[src/rtl/ps2_kbd_pkg.sv]
// ---------------------------------------------------------------------------
// ps2_kbd_pkg
// Shared definitions for the PS/2 key sequencer slice: scan-code constants,
// sequencer FSM state encoding, the decoded key-event record and a small
// helper that recognises prefix bytes.
// No ports (package).
// ---------------------------------------------------------------------------
package ps2_kbd_pkg;

   localparam logic [7:0] SC_BREAK  = 8'hF0;
   localparam logic [7:0] SC_EXT    = 8'hE0;
   localparam logic [7:0] SC_LSHIFT = 8'h12;
   localparam logic [7:0] SC_RSHIFT = 8'h59;
   localparam logic [7:0] SC_CTRL   = 8'h14;
   localparam logic [7:0] SC_ALT    = 8'h11;
   localparam logic [7:0] SC_CAPS   = 8'h58;

   typedef enum logic [1:0] {
      S_IDLE   = 2'd0,
      S_POP    = 2'd1,
      S_DECODE = 2'd2,
      S_EMIT   = 2'd3
   } state_t;

   // One folded key event: prefixes removed, their meaning kept as flags.
   typedef struct packed {
      logic [7:0] code;
      logic       ext;
      logic       brk;
   } key_evt_t;

   function automatic logic is_prefix(input logic [7:0] c);
      return (c == SC_BREAK) || (c == SC_EXT);
   endfunction

endpackage

[src/rtl/ps2_key_sequencer_if.sv]
// ---------------------------------------------------------------------------
// ps2_key_sequencer_if
// Bundles the two handshakes around the key sequencer:
//   receiver side : kb_data, kb_ready (FIFO head / non-empty), kb_nextdata_n
//                   (active-low pop strobe back to the receiver)
//   event side    : evt_valid/evt_ready handshake carrying evt_code,
//                   evt_ext, evt_break
// master = the sequencer, slave = the surrounding receiver + consumer.
// ---------------------------------------------------------------------------
interface ps2_key_sequencer_if;

   logic [7:0] kb_data;
   logic       kb_ready;
   logic       kb_nextdata_n;

   logic       evt_valid;
   logic       evt_ready;
   logic [7:0] evt_code;
   logic       evt_ext;
   logic       evt_break;

   modport master (
      input  kb_data, kb_ready, evt_ready,
      output kb_nextdata_n, evt_valid, evt_code, evt_ext, evt_break
   );

   modport slave (
      output kb_data, kb_ready, evt_ready,
      input  kb_nextdata_n, evt_valid, evt_code, evt_ext, evt_break
   );

endinterface

[src/rtl/ps2_mod_tracker.sv]
// ---------------------------------------------------------------------------
// ps2_mod_tracker
// Holds modifier and caps-lock state, updated from each folded key event.
// Ports:
//   clk, clrn        clock, asynchronous active-low reset
//   strobe           one-cycle pulse: a key event is being decoded
//   code, ext, brk   the event (scan code, E0-prefixed, release)
//   mod_shift        left or right shift held (non-extended codes only)
//   mod_ctrl         ctrl held (extended or not)
//   mod_alt          alt held (extended or not)
//   caps_lock        toggles on every caps make
// ---------------------------------------------------------------------------
module ps2_mod_tracker
   import ps2_kbd_pkg::*;
(
   input  logic       clk,
   input  logic       clrn,
   input  logic       strobe,
   input  logic [7:0] code,
   input  logic       ext,
   input  logic       brk,
   output logic       mod_shift,
   output logic       mod_ctrl,
   output logic       mod_alt,
   output logic       caps_lock
);

   logic lshift_q, rshift_q, ctrl_q, alt_q, caps_q;

   // NOTE: sequential state uses non-blocking assignments so every register
   // samples pre-edge values regardless of statement order.
   always_ff @(posedge clk or negedge clrn) begin
      if (!clrn) begin
         lshift_q <= 1'b0;
         rshift_q <= 1'b0;
         ctrl_q   <= 1'b0;
         alt_q    <= 1'b0;
         caps_q   <= 1'b0;
      end else if (strobe) begin
         // Make sets, break clears; the two shifts are kept apart so that
         // releasing one while the other is held keeps shift asserted.
         if (!ext && code == SC_LSHIFT) lshift_q <= !brk;
         if (!ext && code == SC_RSHIFT) rshift_q <= !brk;
         if (code == SC_CTRL)           ctrl_q   <= !brk;
         if (code == SC_ALT)            alt_q    <= !brk;
         if (code == SC_CAPS && !brk)   caps_q   <= !caps_q;
      end
   end

   assign mod_shift = lshift_q | rshift_q;
   assign mod_ctrl  = ctrl_q;
   assign mod_alt   = alt_q;
   assign caps_lock = caps_q;

endmodule

[src/rtl/ps2_key_sequencer.sv]
// ---------------------------------------------------------------------------
// ps2_key_sequencer
// Drains scan-code bytes from the PS/2 receiver FIFO, folds E0/F0 prefixes
// into single key events, tracks modifiers and presents events on a
// valid/ready port. Back-pressure on the event port stalls popping, so the
// receiver FIFO absorbs bytes meanwhile.
// Parameters:
//   CNT_W        width of the wrapping make-event counter key_cnt
//   TIMEOUT_CYC  idle cycles after a prefix before the pending prefix drops
// Ports:
//   clk, clrn    clock, asynchronous active-low reset
//   bus          ps2_key_sequencer_if.master (receiver pop + event handshake)
//   mod_shift, mod_ctrl, mod_alt, caps_lock   modifier state
//   key_cnt      make events emitted, modulo 2^CNT_W
// Build option:
//   PS2_REPEAT_FILTER_EN  swallow typematic repeats of the last make key
// ---------------------------------------------------------------------------
module ps2_key_sequencer
   import ps2_kbd_pkg::*;
#(
   parameter int CNT_W       = 8,
   parameter int TIMEOUT_CYC = 500000
) (
   input  logic                  clk,
   input  logic                  clrn,
   ps2_key_sequencer_if.master   bus,
   output logic                  mod_shift,
   output logic                  mod_ctrl,
   output logic                  mod_alt,
   output logic                  caps_lock,
   output logic [CNT_W-1:0]      key_cnt
);

   localparam int TO_W = $clog2(TIMEOUT_CYC + 1);

   state_t           state, state_nxt;
   logic [7:0]       code_r;
   logic             brk_f, ext_f;
   key_evt_t         dec_evt, pend_q, evt_q;
   logic             evt_valid_q;
   logic             nextdata_n_q;
   logic [CNT_W-1:0] cnt_q;
   logic [TO_W-1:0]  to_cnt;

   logic do_pop, do_evt, do_load, repeat_hit, to_run, to_hit;

   assign dec_evt = '{code: code_r, ext: ext_f, brk: brk_f};

`ifdef PS2_REPEAT_FILTER_EN
   logic       lm_valid;
   logic [8:0] lm_key;

   // A make that matches the remembered key is a typematic repeat.
   assign repeat_hit = !brk_f && lm_valid && (lm_key == {ext_f, code_r});

   always_ff @(posedge clk or negedge clrn) begin
      if (!clrn) begin
         lm_valid <= 1'b0;
         lm_key   <= '0;
      end else if (do_evt) begin
         if (!brk_f) begin
            lm_valid <= 1'b1;
            lm_key   <= {ext_f, code_r};
         end else if (lm_key == {ext_f, code_r}) begin
            lm_valid <= 1'b0;
         end
      end
   end
`else
   assign repeat_hit = 1'b0;
`endif

   // ---------------- FSM: state register ----------------
   always_ff @(posedge clk or negedge clrn) begin
      if (!clrn) state <= S_IDLE;
      else       state <= state_nxt;
   end

   // ---------------- FSM: next state and control strobes ----------------
   // NOTE: every always_comb output gets a default first so no path can
   // leave it unassigned and infer a latch.
   always_comb begin
      state_nxt = state;
      do_pop    = 1'b0;
      do_evt    = 1'b0;
      do_load   = 1'b0;
      case (state)
         S_IDLE: begin
            if (bus.kb_ready) begin
               do_pop    = 1'b1;
               state_nxt = S_POP;
            end
         end
         S_POP:    state_nxt = S_DECODE;
         S_DECODE: begin
            if (is_prefix(code_r) || repeat_hit) begin
               state_nxt = S_IDLE;
            end else begin
               do_evt    = 1'b1;
               state_nxt = S_EMIT;
            end
         end
         S_EMIT: begin
            if (!evt_valid_q || bus.evt_ready) begin
               do_load   = 1'b1;
               state_nxt = S_IDLE;
            end
         end
         default: state_nxt = S_IDLE;
      endcase
   end

   // Prefix timeout only runs while parked in IDLE with nothing to read.
   assign to_run = (brk_f | ext_f) && (state == S_IDLE) && !bus.kb_ready;
   assign to_hit = to_run && (to_cnt == TO_W'(TIMEOUT_CYC - 1));

   // ---------------- datapath ----------------
   // NOTE: all registers, data included, are reset because every output
   // has a defined value straight out of reset.
   always_ff @(posedge clk or negedge clrn) begin
      if (!clrn) begin
         code_r       <= '0;
         brk_f        <= 1'b0;
         ext_f        <= 1'b0;
         pend_q       <= '0;
         evt_q        <= '0;
         evt_valid_q  <= 1'b0;
         nextdata_n_q <= 1'b1;
         cnt_q        <= '0;
         to_cnt       <= '0;
      end else begin
         // Low for exactly the cycle after the pop decision.
         nextdata_n_q <= !do_pop;
         if (do_pop) code_r <= bus.kb_data;

         if (state == S_DECODE) begin
            if (code_r == SC_BREAK) begin
               brk_f <= 1'b1;
            end else if (code_r == SC_EXT) begin
               ext_f <= 1'b1;
            end else begin
               brk_f <= 1'b0;
               ext_f <= 1'b0;
            end
         end else if (to_hit) begin
            brk_f <= 1'b0;
            ext_f <= 1'b0;
         end

         if (do_pop || to_hit) to_cnt <= '0;
         else if (to_run)      to_cnt <= to_cnt + TO_W'(1);

         if (do_evt) begin
            pend_q <= dec_evt;
            if (!brk_f) cnt_q <= cnt_q + CNT_W'(1);
         end

         if (do_load) begin
            evt_q       <= pend_q;
            evt_valid_q <= 1'b1;
         end else if (bus.evt_ready) begin
            evt_valid_q <= 1'b0;
         end
      end
   end

   ps2_mod_tracker u_mod (
      .clk       (clk),
      .clrn      (clrn),
      .strobe    (do_evt),
      .code      (dec_evt.code),
      .ext       (dec_evt.ext),
      .brk       (dec_evt.brk),
      .mod_shift (mod_shift),
      .mod_ctrl  (mod_ctrl),
      .mod_alt   (mod_alt),
      .caps_lock (caps_lock)
   );

   assign bus.kb_nextdata_n = nextdata_n_q;
   assign bus.evt_valid     = evt_valid_q;
   assign bus.evt_code      = evt_q.code;
   assign bus.evt_ext       = evt_q.ext;
   assign bus.evt_break     = evt_q.brk;
   assign key_cnt           = cnt_q;

endmodule
[src/flat_wrapper.sv]
// flat-port wrapper written by rule: the top's interface ports become plain ports
module ps2_key_sequencer_flat import ps2_kbd_pkg::*;
#(
   parameter int CNT_W       = 8,
   parameter int TIMEOUT_CYC = 500000
)
  (clk, clrn, mod_shift, mod_ctrl, mod_alt, caps_lock, key_cnt, bus_kb_data, bus_kb_ready, bus_evt_ready, bus_kb_nextdata_n, bus_evt_valid, bus_evt_code, bus_evt_ext, bus_evt_break);
  ps2_key_sequencer_if bus_i ();
  input  logic clk;
  input  logic clrn;
  output logic mod_shift;
  output logic mod_ctrl;
  output logic mod_alt;
  output logic caps_lock;
  output logic [CNT_W-1:0] key_cnt;
  input wire logic [$bits(bus_i.kb_data)-1:0] bus_kb_data;
  input wire logic [$bits(bus_i.kb_ready)-1:0] bus_kb_ready;
  input wire logic [$bits(bus_i.evt_ready)-1:0] bus_evt_ready;
  output wire logic [$bits(bus_i.kb_nextdata_n)-1:0] bus_kb_nextdata_n;
  output wire logic [$bits(bus_i.evt_valid)-1:0] bus_evt_valid;
  output wire logic [$bits(bus_i.evt_code)-1:0] bus_evt_code;
  output wire logic [$bits(bus_i.evt_ext)-1:0] bus_evt_ext;
  output wire logic [$bits(bus_i.evt_break)-1:0] bus_evt_break;
  assign bus_i.kb_data = bus_kb_data;
  assign bus_i.kb_ready = bus_kb_ready;
  assign bus_i.evt_ready = bus_evt_ready;
  assign bus_kb_nextdata_n = bus_i.kb_nextdata_n;
  assign bus_evt_valid = bus_i.evt_valid;
  assign bus_evt_code = bus_i.evt_code;
  assign bus_evt_ext = bus_i.evt_ext;
  assign bus_evt_break = bus_i.evt_break;
  ps2_key_sequencer #(.CNT_W(CNT_W), .TIMEOUT_CYC(TIMEOUT_CYC)) u_core (.clk(clk), .clrn(clrn), .bus(bus_i), .mod_shift(mod_shift), .mod_ctrl(mod_ctrl), .mod_alt(mod_alt), .caps_lock(caps_lock), .key_cnt(key_cnt));
endmodule
[config.mk]
export PLATFORM = ihp-sg13g2
export DESIGN_NAME = ps2_key_sequencer_flat
export DESIGN_NICKNAME = d
export VERILOG_FILES = /design/src/rtl/ps2_kbd_pkg.sv /design/src/rtl/ps2_key_sequencer_if.sv /design/src/rtl/ps2_mod_tracker.sv /design/src/rtl/ps2_key_sequencer.sv /design/src/flat_wrapper.sv
export SDC_FILE = /design/constraint.sdc
export NUM_CORES = 1
export LEC_CHECK = 0
export ABC_AREA = 1
export BUFFER_PORTS_ARGS = -buffer_cell sg13g2_buf_2
export CORE_MARGIN = 20
export CORE_UTILIZATION = 50
export DETAILED_ROUTE_END_ITERATION = 16
export PLACE_DENSITY = 0.75
export SETUP_SLACK_MARGIN = 0.1
export SLEW_MARGIN = 20
export SYNTH_ARGS = -nofsm -noshare
export SYNTH_HDL_FRONTEND = slang
export SYNTH_SLANG_ARGS = --single-unit
[constraint.sdc]
create_clock -name clk -period 2.05 [get_ports clk]
set_input_delay 0.205 -clock clk [delete_from_list [all_inputs] [get_ports clk]]
set_output_delay 0.205 -clock clk [all_outputs]
set_load 0.1 [all_outputs]
* Yosys cells after proc, flatten, opt, wreduce, memory -nomap -nowiden *
Cells that the tools add are included.

word-level totals
  bits in registers = 66
  bits in latches = 0
  bits in writable memories = 0
  bits in read-only memories = 0
  input bits = 12
  logic and storage cells = 88
  memories kept = 0

operators by class
  add/sub/neg operators = 2
  multiply operators = 0
  div/mod/pow operators = 0
  $lt $le $gt $ge = 0
  equality and inequality tests = 15
  shift-type cells = 0
  mux-type cells = 21
  bitwise operators = 3
  reductions and logical operators = 28

operators with widths
  cell                                                 number
  2-to-1 mux 19 bit                                    2
  equality test 8 x 5 -> 1 bit, second input constant  3
  adder 19 x 1 -> 19 bit, second input constant        1
  equality test 19 bit, second input constant          1
  AND reduction 2 bit                                  9
  equality test 8 x 7 -> 1 bit, second input constant  2
  equality test 8 bit, second input constant           2
  2-to-1 mux 1 bit                                     15
  adder 8 x 1 -> 8 bit, second input constant          1
  case mux 2 bit (4 select lines)                      1
  logical AND 1 bit                                    6
  zero test 1 bit                                      6
  2-to-1 mux 2 bit                                     3
  nonzero test 2 bit                                   3
  equality test 2 bit, second input constant           2
  != test 2 bit, second input constant                 2
  logical OR 1 bit                                     3
  != test 3 bit, second input constant                 1
  equality test 2 x 1 -> 1 bit, second input constant  1
  zero test 2 bit                                      1
  != test 2 x 1 -> 1 bit, second input constant        1
  bitwise OR 1 bit                                     2
  NOT 1 bit                                            1

* Logic depth before layout (Yosys ltp) *
Gate-level depths: netlist of run 1.

  depth in word-level cells = 6
  depth in mapped cells = 11
  depth with buffers taken out = 11

* By module *
Synthesis of run 1 repeated with hierarchy kept, for this count alone.

unflattened totals
  cells, all modules = 344
  area total of the unflattened synthesis = 5606.5 um^2

modules (own cells, without submodules)
  module             times used  cells each  area each (um^2)  sequential area each (um^2)
  ps2_key_sequencer  1           293         4995.0            2988.3
  ps2_mod_tracker    1           51          611.5             244.9

* Least setup slack after synthesis of run 1 *
OpenSTA, ideal clock, no wires.

  path type = register to register
  start = register u_core.cnt_q[0] (netlist: u_core.key_cnt[0])
  end = register u_core.cnt_q[7] (netlist: u_core.key_cnt[7])
  arrival = 1087 ps
  data required time = 1913 ps
  slack = 826 ps
  stages on the path, launching flop included = 5
  path buffers = 0
  period minus slack after synthesis = 1224 ps
  path through = dfrbpq_1 > and3_1 > and4_1 > nand3_1 > xnor2_1

between the ends
  longest elaborated chain between the ends = 1

RTL lines
  element                   line                      RTL
  start: declaration        ps2_key_sequencer.sv:42   logic [CNT_W-1:0] cnt_q;
  start signal: assignment  ps2_key_sequencer.sv:155  if (!brk_f) cnt_q <= cnt_q + CNT_W'(1);
  adder 8 x 1 -> 8 bit      ps2_key_sequencer.sv:155

No other way between the ends.
A chain may end at the register's enable or synchronous reset.

* Worst setup path after layout of run 1 *
  start = register u_core.state[1]
  end = register u_core.to_cnt[17]

between the ends
  longest elaborated chain between the ends = 6

RTL lines
  element                                                         line                                               RTL
  start: declaration                                              ps2_key_sequencer.sv:36                            state_t state, state_nxt;
  start signal: assignment                                        ps2_key_sequencer.sv:76                            else state <= state_nxt;
  zero test 2 bit *                                               ps2_key_sequencer.sv:87, ps2_key_sequencer.sv:114
  logical AND 1 bit (2 in a row)                                  ps2_key_sequencer.sv:114                           assign to_run = (brk_f | ext_f) && (state == S_IDLE) && !bus.kb_ready;
  logical AND 1 bit                                               ps2_key_sequencer.sv:115                           assign to_hit = to_run && (to_cnt == TO_W'(TIMEOUT_CYC - 1));
  logical OR 1 bit                                                ps2_key_sequencer.sv:150                           if (do_pop || to_hit) to_cnt <= '0;
  2-to-1 mux 19 bit / nonzero test 2 bit (equally long branches)  -
  end signal: assignment                                          ps2_key_sequencer.sv:151                           else if (to_run) to_cnt <= to_cnt + TO_W'(1);
  end: declaration                                                ps2_key_sequencer.sv:43                            logic [TO_W-1:0] to_cnt;

Every way passes the cells marked *; elsewhere a longest branch is shown, timed or not.

==> impl_metrics.py, run 1 <==
metrics = {
    "yosys": {
        "yosysSeqAreaShare_pct": 60.3,
        "synth_area_leaders": "dfrbpq_1 (60%), nand2_1 (6.5%), o21ai_1 (5.4%)",
        "yosysWarnings": 1,
        "synth_nets": 329,
        "synth.most_common_cell": "dfrbpq_1",
        "synth_commonest_cells": "dfrbpq_1 (66), nand2_1 (48), inv_1 (45)",
        "netlist_instances": 317,
        "synth_area_per_cell_sq_um": 16.9,
        "netlist_area_sq_um": 5360,
        "synth.distinct_cells": 27,
        "synth_top_area_share_pct": 60.3,
        "yosysTopAreaCell": "dfrbpq_1",
        "synth_flop_cell": "dfrbpq_1",
        "synth_seq_cells": 66,
    },
    "place": {
        "placed_area_sq_um": 5780,
        "gp_congestion": 0.456,
        "dp_hpwl_mm": 6.57,
        "io_buffers": 35,
    },
    "routing": {
        "firstDrtPassIters": 4,
        "wl_metal3_mm": 3.57,
        "top_layer": "Metal4",
        "viasPerCell": 5.72,
        "dr_total_vias": 2271,
        "wl_metal4_microns": 197,
        "wl_metal2_mm": 4.92,
        "drc": 0,
        "drtIter0Drc": 127,
        "ant_nets": 0,
        "detail_route.wl_per_cell_microns": 21.9,
        "drt_wl_total_mm": 8.69,
    },
    "sta": {
        "period_share_pct": 66.7,
        "hold_ws_ps": 37.4,
        "finalSetupTns_ps": 0,
        "rsz0062_at_grt": "no",
        "maxSlewHeadroom_pct": 87.1,
        "worstMarginPinSlew_ps": 323,
        "maxSlewViolCount": 0,
        "period_minus_slack_ps": 1370,
        "drv_fanout": 1,
        "skew_ps": 5.07,
        "hold_viol": 0,
        "max_freq_ghz": 0.732,
        "finalSetupViolCount": 0,
    },
    "pwr": {
        "p_per_area_nw_per_um2": 761,
        "p_total_mw": 4.76,
        "power.leakage_nw": 280,
        "vdd_drop_max_mv": 7.66,
    },
    "run_status": {
        "outcome": "finished with violations",
        "violations": "max-fanout violations",
    },
    "global_route": {
        "grt_max_degree": 17,
        "grt_pass1_wl_mm": 13.8,
        "overflow": 0,
        "track_usage_pct": 6.16,
        "antenna_found_initial": 0,
        "grt_pass1_vias": 2293,
    },
    "clock_network": {
        "clk_pin_slew_worst_paths_ps": 30,
        "cts_buffers": 17,
        "cts_hold_buf": 0,
        "post_cts_resized": 0,
        "cts_setup_buffers": 0,
        "numClockSinks": 66,
        "root_buffer": "buf_4",
        "htree_num_levels": 4,
        "cts_buffer_depth": 2,
        "clock_latency_ps": 330,
        "cts_tree": "done",
    },
    "setup_path": {
        "critPathMaxFanout": 8,
        "worstSetupEndpointType": "register",
        "cp_cell_sequence": "inv_2, nand2b_1, a21oi_1, nand2_1, nor3_1, nand4_1, nand2_1, nor2_1, o21ai_1, a21oi_1",
        "start_kind": "register",
        "crit_slowest_cell": "dfrbpq_1",
        "cp_slowest_stage_delay_ps": 190,
        "cp.required_ps": 2260,
        "cp_top_family": "simple AND/OR/NAND/NOR gates",
        "crit_arrival_ps": 1570,
        "cp_num_buf_inv": 1,
        "crit_type": "register to register",
    },
    "worst_hold_path": {
        "hp-class": "input port to register",
    },
    "finish": {
        "nets": 397,
        "drive_gt1_share_pct": 16.9,
        "area_growth_pct": 16.6,
        "fin_area_sq_um": 6250,
        "antennaDiodeCount": 0,
    },
    "die": {
        "die_w_microns": 144,
        "die_area_sq_um": 20600,
        "rows": 26,
        "start_util_pct": 52.8,
        "tap_cells": 0,
        "fp.coreArea_sq_um": 10100,
        "io_pins": 36,
        "die_h_microns": 144,
    },
    "flow_run": {
        "cap_violations": 0,
    },
}
## cell families after synthesis
| kind of cell | Yosys count | share of synthesized area, % |
|---|---|---|
| simple gates | 136 | 21.8 |
| flops | 66 | 60.3 |
| buf+inv | 53 | 5.65 |
| compound gates | 49 | 8.40 |
| xor+xnor | 9 | 2.44 |
| mux | 4 | 1.35 |
## state kept, by name, summed over array words and instances, names as in the netlist, 2 cells and up
name and cells:
u_core.key_cnt 8, u_core.state 2, u_core.to_cnt 19, u_core.code_r 8, u_core.pend_q 10, u_core.bus.evt_code 8
## worst min-delay path, cell delays in order
cell,delay [ps]
buf_2,60
nand2_1,40
o21ai_1,40
## metal layers
metal,global-route usage (%),vias to the layer above
Metal2,16.6,994
Metal1,-,1239
Metal3,9.01,38
Metal5,0,-
Metal4,0,0
## metrics by stage
stage | setup slack, ps | instances | utilization (%)
after global placement | 742 | 366 | 57.0
final | 683 | 397 | 61.6
after detailed placement | 680 | 366 | 57.0
after global routing | 529 | 397 | 61.6
after floorplan | 826 | 317 | -
after CTS | 670 | 397 | 61.6
## layout by cell type, fill, tap and decap left out, drive strengths merged
cell type	netlist	routed
nand2b	3	3
or2	1	1
and3	2	2
nand4	8	8
o21ai	32	32
nor2	30	30
nor3	15	15
and2	1	1
dfrbpq	66	66
xnor2	7	7
inv	48	62
nor4	2	2
nand2	52	52
nand3	16	16
and4	1	1
a21oi	16	16
a221oi	1	1
buf	5	71
mux2	4	4
xor2	2	2
nor2b	4	4
nand3b	1	1
## final timing paths
check                                                   startpoint                            endpoint  slack, ps  depth (start not counted)
worst min register to register  u_core.u_mod.caps_lock$_DFFE_PN0P_  u_core.u_mod.caps_lock$_DFFE_PN0P_        290                          1
max in group asynchronous                                     clrn    u_core.bus.evt_break$_DFFE_PN0P_       1320                          4
worst max-delay path                   u_core.state[1]$_DFFE_PN0P_       u_core.to_cnt[17]$_DFFE_PN0P_        680                         10
worst min-delay path                                bus_kb_data[1]        u_core.code_r[1]$_DFFE_PN0P_         40                          3
worst max register to register         u_core.state[1]$_DFFE_PN0P_       u_core.to_cnt[17]$_DFFE_PN0P_        680                         10
min in group asynchronous                                     clrn        u_core.to_cnt[2]$_DFFE_PN0P_         90                          1
## layout make-up
class	count	area, sq um
Clock buffer	17	392
Clock inverter	14	76.2
Fill cell	511	3900
Inverter	48	267
Multi-Input combinational cell	198	1820
Sequential cell	66	3230
Timing Repair Buffer	54	455
## report_power, final
group / internal (mW) / switching [mW] / total, mW
combinational: 0.323 / 1.01 / 1.34
sequential: 2.29 / 0.152 / 2.44
clock: 0.607 / 0.371 / 0.978
total: 3.22 / 1.54 / 4.76
Power figures use the tool's default switching activity.
==> inputs of run 2 (changes only) <==
==> constraint.sdc (replaced) <==
create_clock -name clk -period 1.3 [get_ports clk]
set_input_delay 0.13 -clock clk [delete_from_list [all_inputs] [get_ports clk]]
set_output_delay 0.13 -clock clk [all_outputs]
set_load 0.1 [all_outputs]
==> run 2 against run 1 <==
Effect of this change: the run still ends with max-fanout violations unresolved; global-route usage up 0.40 points; first-iteration DRC count increased by 19%; non-clock buffer count up 38; clock skew rose by 1.3 ps; largest power group unchanged.
==> impl_metrics.py, run 2 (synthesis results as in run 1) <==
metrics = {
    "sta": {
        "hold_ws_ps": 20.0,
        "period_minus_slack_ps": 1210,
        "maxSlewHeadroom_pct": 90.8,
        "skew_ps": 6.34,
        "maxSlewViolCount": 0,
        "worstMarginPinSlew_ps": 230,
        "max_freq_ghz": 0.826,
        "finalSetupViolCount": 0,
        "setup_ws_ps": 88.9,
        "finalSetupTns_ps": 0,
        "drv_fanout": 1,
        "rsz0062_at_grt": "yes",
        "hold_viol": 0,
        "period_share_pct": 93.2,
    },
    "run_status": {
        "outcome": "finished with violations",
        "violations": "max-fanout violations",
    },
    "setup_path": {
        "start_kind": "register",
        "cp.required_ps": 1500,
        "crit_type": "register to register",
        "critPathMaxFanout": 8,
        "crit_arrival_ps": 1420,
        "worstSetupEndpointType": "register",
    },
    "routing": {
        "wl_metal4_microns": 295,
        "ant_nets": 0,
        "dr_total_vias": 2473,
        "wl_metal2_mm": 5.57,
        "wl_metal3_mm": 3.73,
        "detail_route.wl_per_cell_microns": 22.1,
        "viasPerCell": 5.69,
        "drc": 0,
        "drtIter0Drc": 151,
        "drt_wl_total_mm": 9.62,
        "firstDrtPassIters": 4,
    },
    "finish": {
        "antennaDiodeCount": 0,
        "largestRegisters": "u_core.to_cnt: 19 flops, u_core.pend_q: 10 flops",
        "most-common-layout-cells": "inv_1 (57), dfrbpq_1 (55), nand2_1 (43)",
        "regMostFlops": "u_core.to_cnt",
        "final_common_cell": "inv_1",
        "final_cells": 435,
        "fin_area_sq_um": 6850,
        "area_growth_pct": 27.8,
        "nets": 435,
        "largest_reg_flops": 19,
        "drive_gt1_share_pct": 26.4,
        "utilization_pct": 67.5,
    },
    "die": {
        "rows": 26,
        "die_area_sq_um": 20600,
        "io_pins": 36,
        "fp.coreArea_sq_um": 10100,
        "tap_cells": 0,
        "die_w_microns": 144,
        "start_util_pct": 52.8,
        "die_h_microns": 144,
    },
    "clock_network": {
        "cts_tree": "done",
        "numClockSinks": 66,
        "root_buffer": "buf_4",
        "htree_num_levels": 4,
        "clk_pin_slew_worst_paths_ps": 30,
        "clock_latency_ps": 330,
        "cts_buffers": 17,
        "cts_buffer_depth": 2,
    },
    "pwr": {
        "seqPwrFrac_pct": 49.6,
        "p_per_area_nw_per_um2": 1130,
        "p_total_mw": 7.76,
        "pwr-share-comb_pct": 30.6,
        "power.leakage_nw": 250,
        "p_clk_share_pct": 19.8,
        "switchingPower_mw": 2.49,
        "swShare_pct": 32.1,
        "vdd_drop_max_mv": 18.0,
        "p_int_mw": 5.27,
    },
    "global_route": {
        "overflow": 0,
        "track_usage_pct": 6.57,
        "grt_max_degree": 17,
        "antenna_found_initial": 0,
        "grt_pass1_wl_mm": 14.9,
        "grt_pass1_vias": 2388,
    },
    "flow_run": {
        "cap_violations": 0,
    },
    "place": {
        "placed_area_sq_um": 5900,
        "io_buffers": 35,
        "pre_cts_ws_ps": 2.02,
        "placed_cells_incl_taps": 380,
        "gp_congestion": 0.455,
        "dp_hpwl_mm": 6.60,
    },
    "worst_hold_path": {
        "hp-class": "input port to register",
    },
}
## run 2: final cells by class
type	count	area, sq um
clock inverter	14	76.2
inverter	48	270
clock buffer	17	392
multi-input combinational	198	1940
sequential	66	3250
fill	491	3290
timing repair buffer	92	920
## run 2: timing repair
action	CTS	global route
resized for setup	13	35
pin swaps	3	10
setup buffers	8	8
endpoints found under the setup margin	7	30
hold buffers	8	0
endpoints found under the hold margin	8	0
## run 2: power by group through the flow
stage | combinational, mW | clock, mW | sequential [mW]
floorplan | 0.809 | 0 | 4.67
global placement | 2.14 | 0 | 3.85
detailed placement | 2.18 | 0 | 3.86
CTS | 2.22 | 1.56 | 3.84
global route | 2.55 | 1.64 | 3.90
finish | 2.38 | 1.53 | 3.85
## run 2: final timing paths
check	from	endpoint	slack, ps	cells after the start
hold / removal	bus_evt_ready	u_core.bus.evt_valid$_DFFE_PN0P_	20	3
hold reg to reg	u_core.u_mod.caps_lock$_DFFE_PN0P_	u_core.u_mod.caps_lock$_DFFE_PN0P_	280	1
min in group asynchronous	clrn	u_core.to_cnt[18]$_DFFE_PN0P_	50	1
max in group asynchronous	clrn	u_core.code_r[4]$_DFFE_PN0P_	800	3
setup reg to reg	u_core.to_cnt[17]$_DFFE_PN0P_	u_core.to_cnt[17]$_DFFE_PN0P_	90	7
setup / recovery	u_core.to_cnt[17]$_DFFE_PN0P_	u_core.to_cnt[17]$_DFFE_PN0P_	90	7
## run 2: layer usage
metal / global-route usage, % / share of wire, % / up-vias
Metal1: - / - / 1310
Metal2: 18.0 / 58 / 1099
Metal3: 9.34 / 39 / 61
Metal4: 0 / 3.1 / 3
Metal5: 0 / 0.25 / -
## run 2: critical path, stage by stage (launching register included)
cell,delay (ps)
dfrbpq_1,240
nand4_1,220
nor3_2,140
nand4_1,150
nand2_2,100
nor2_2,110
o21ai_1,60
a21oi_1,70
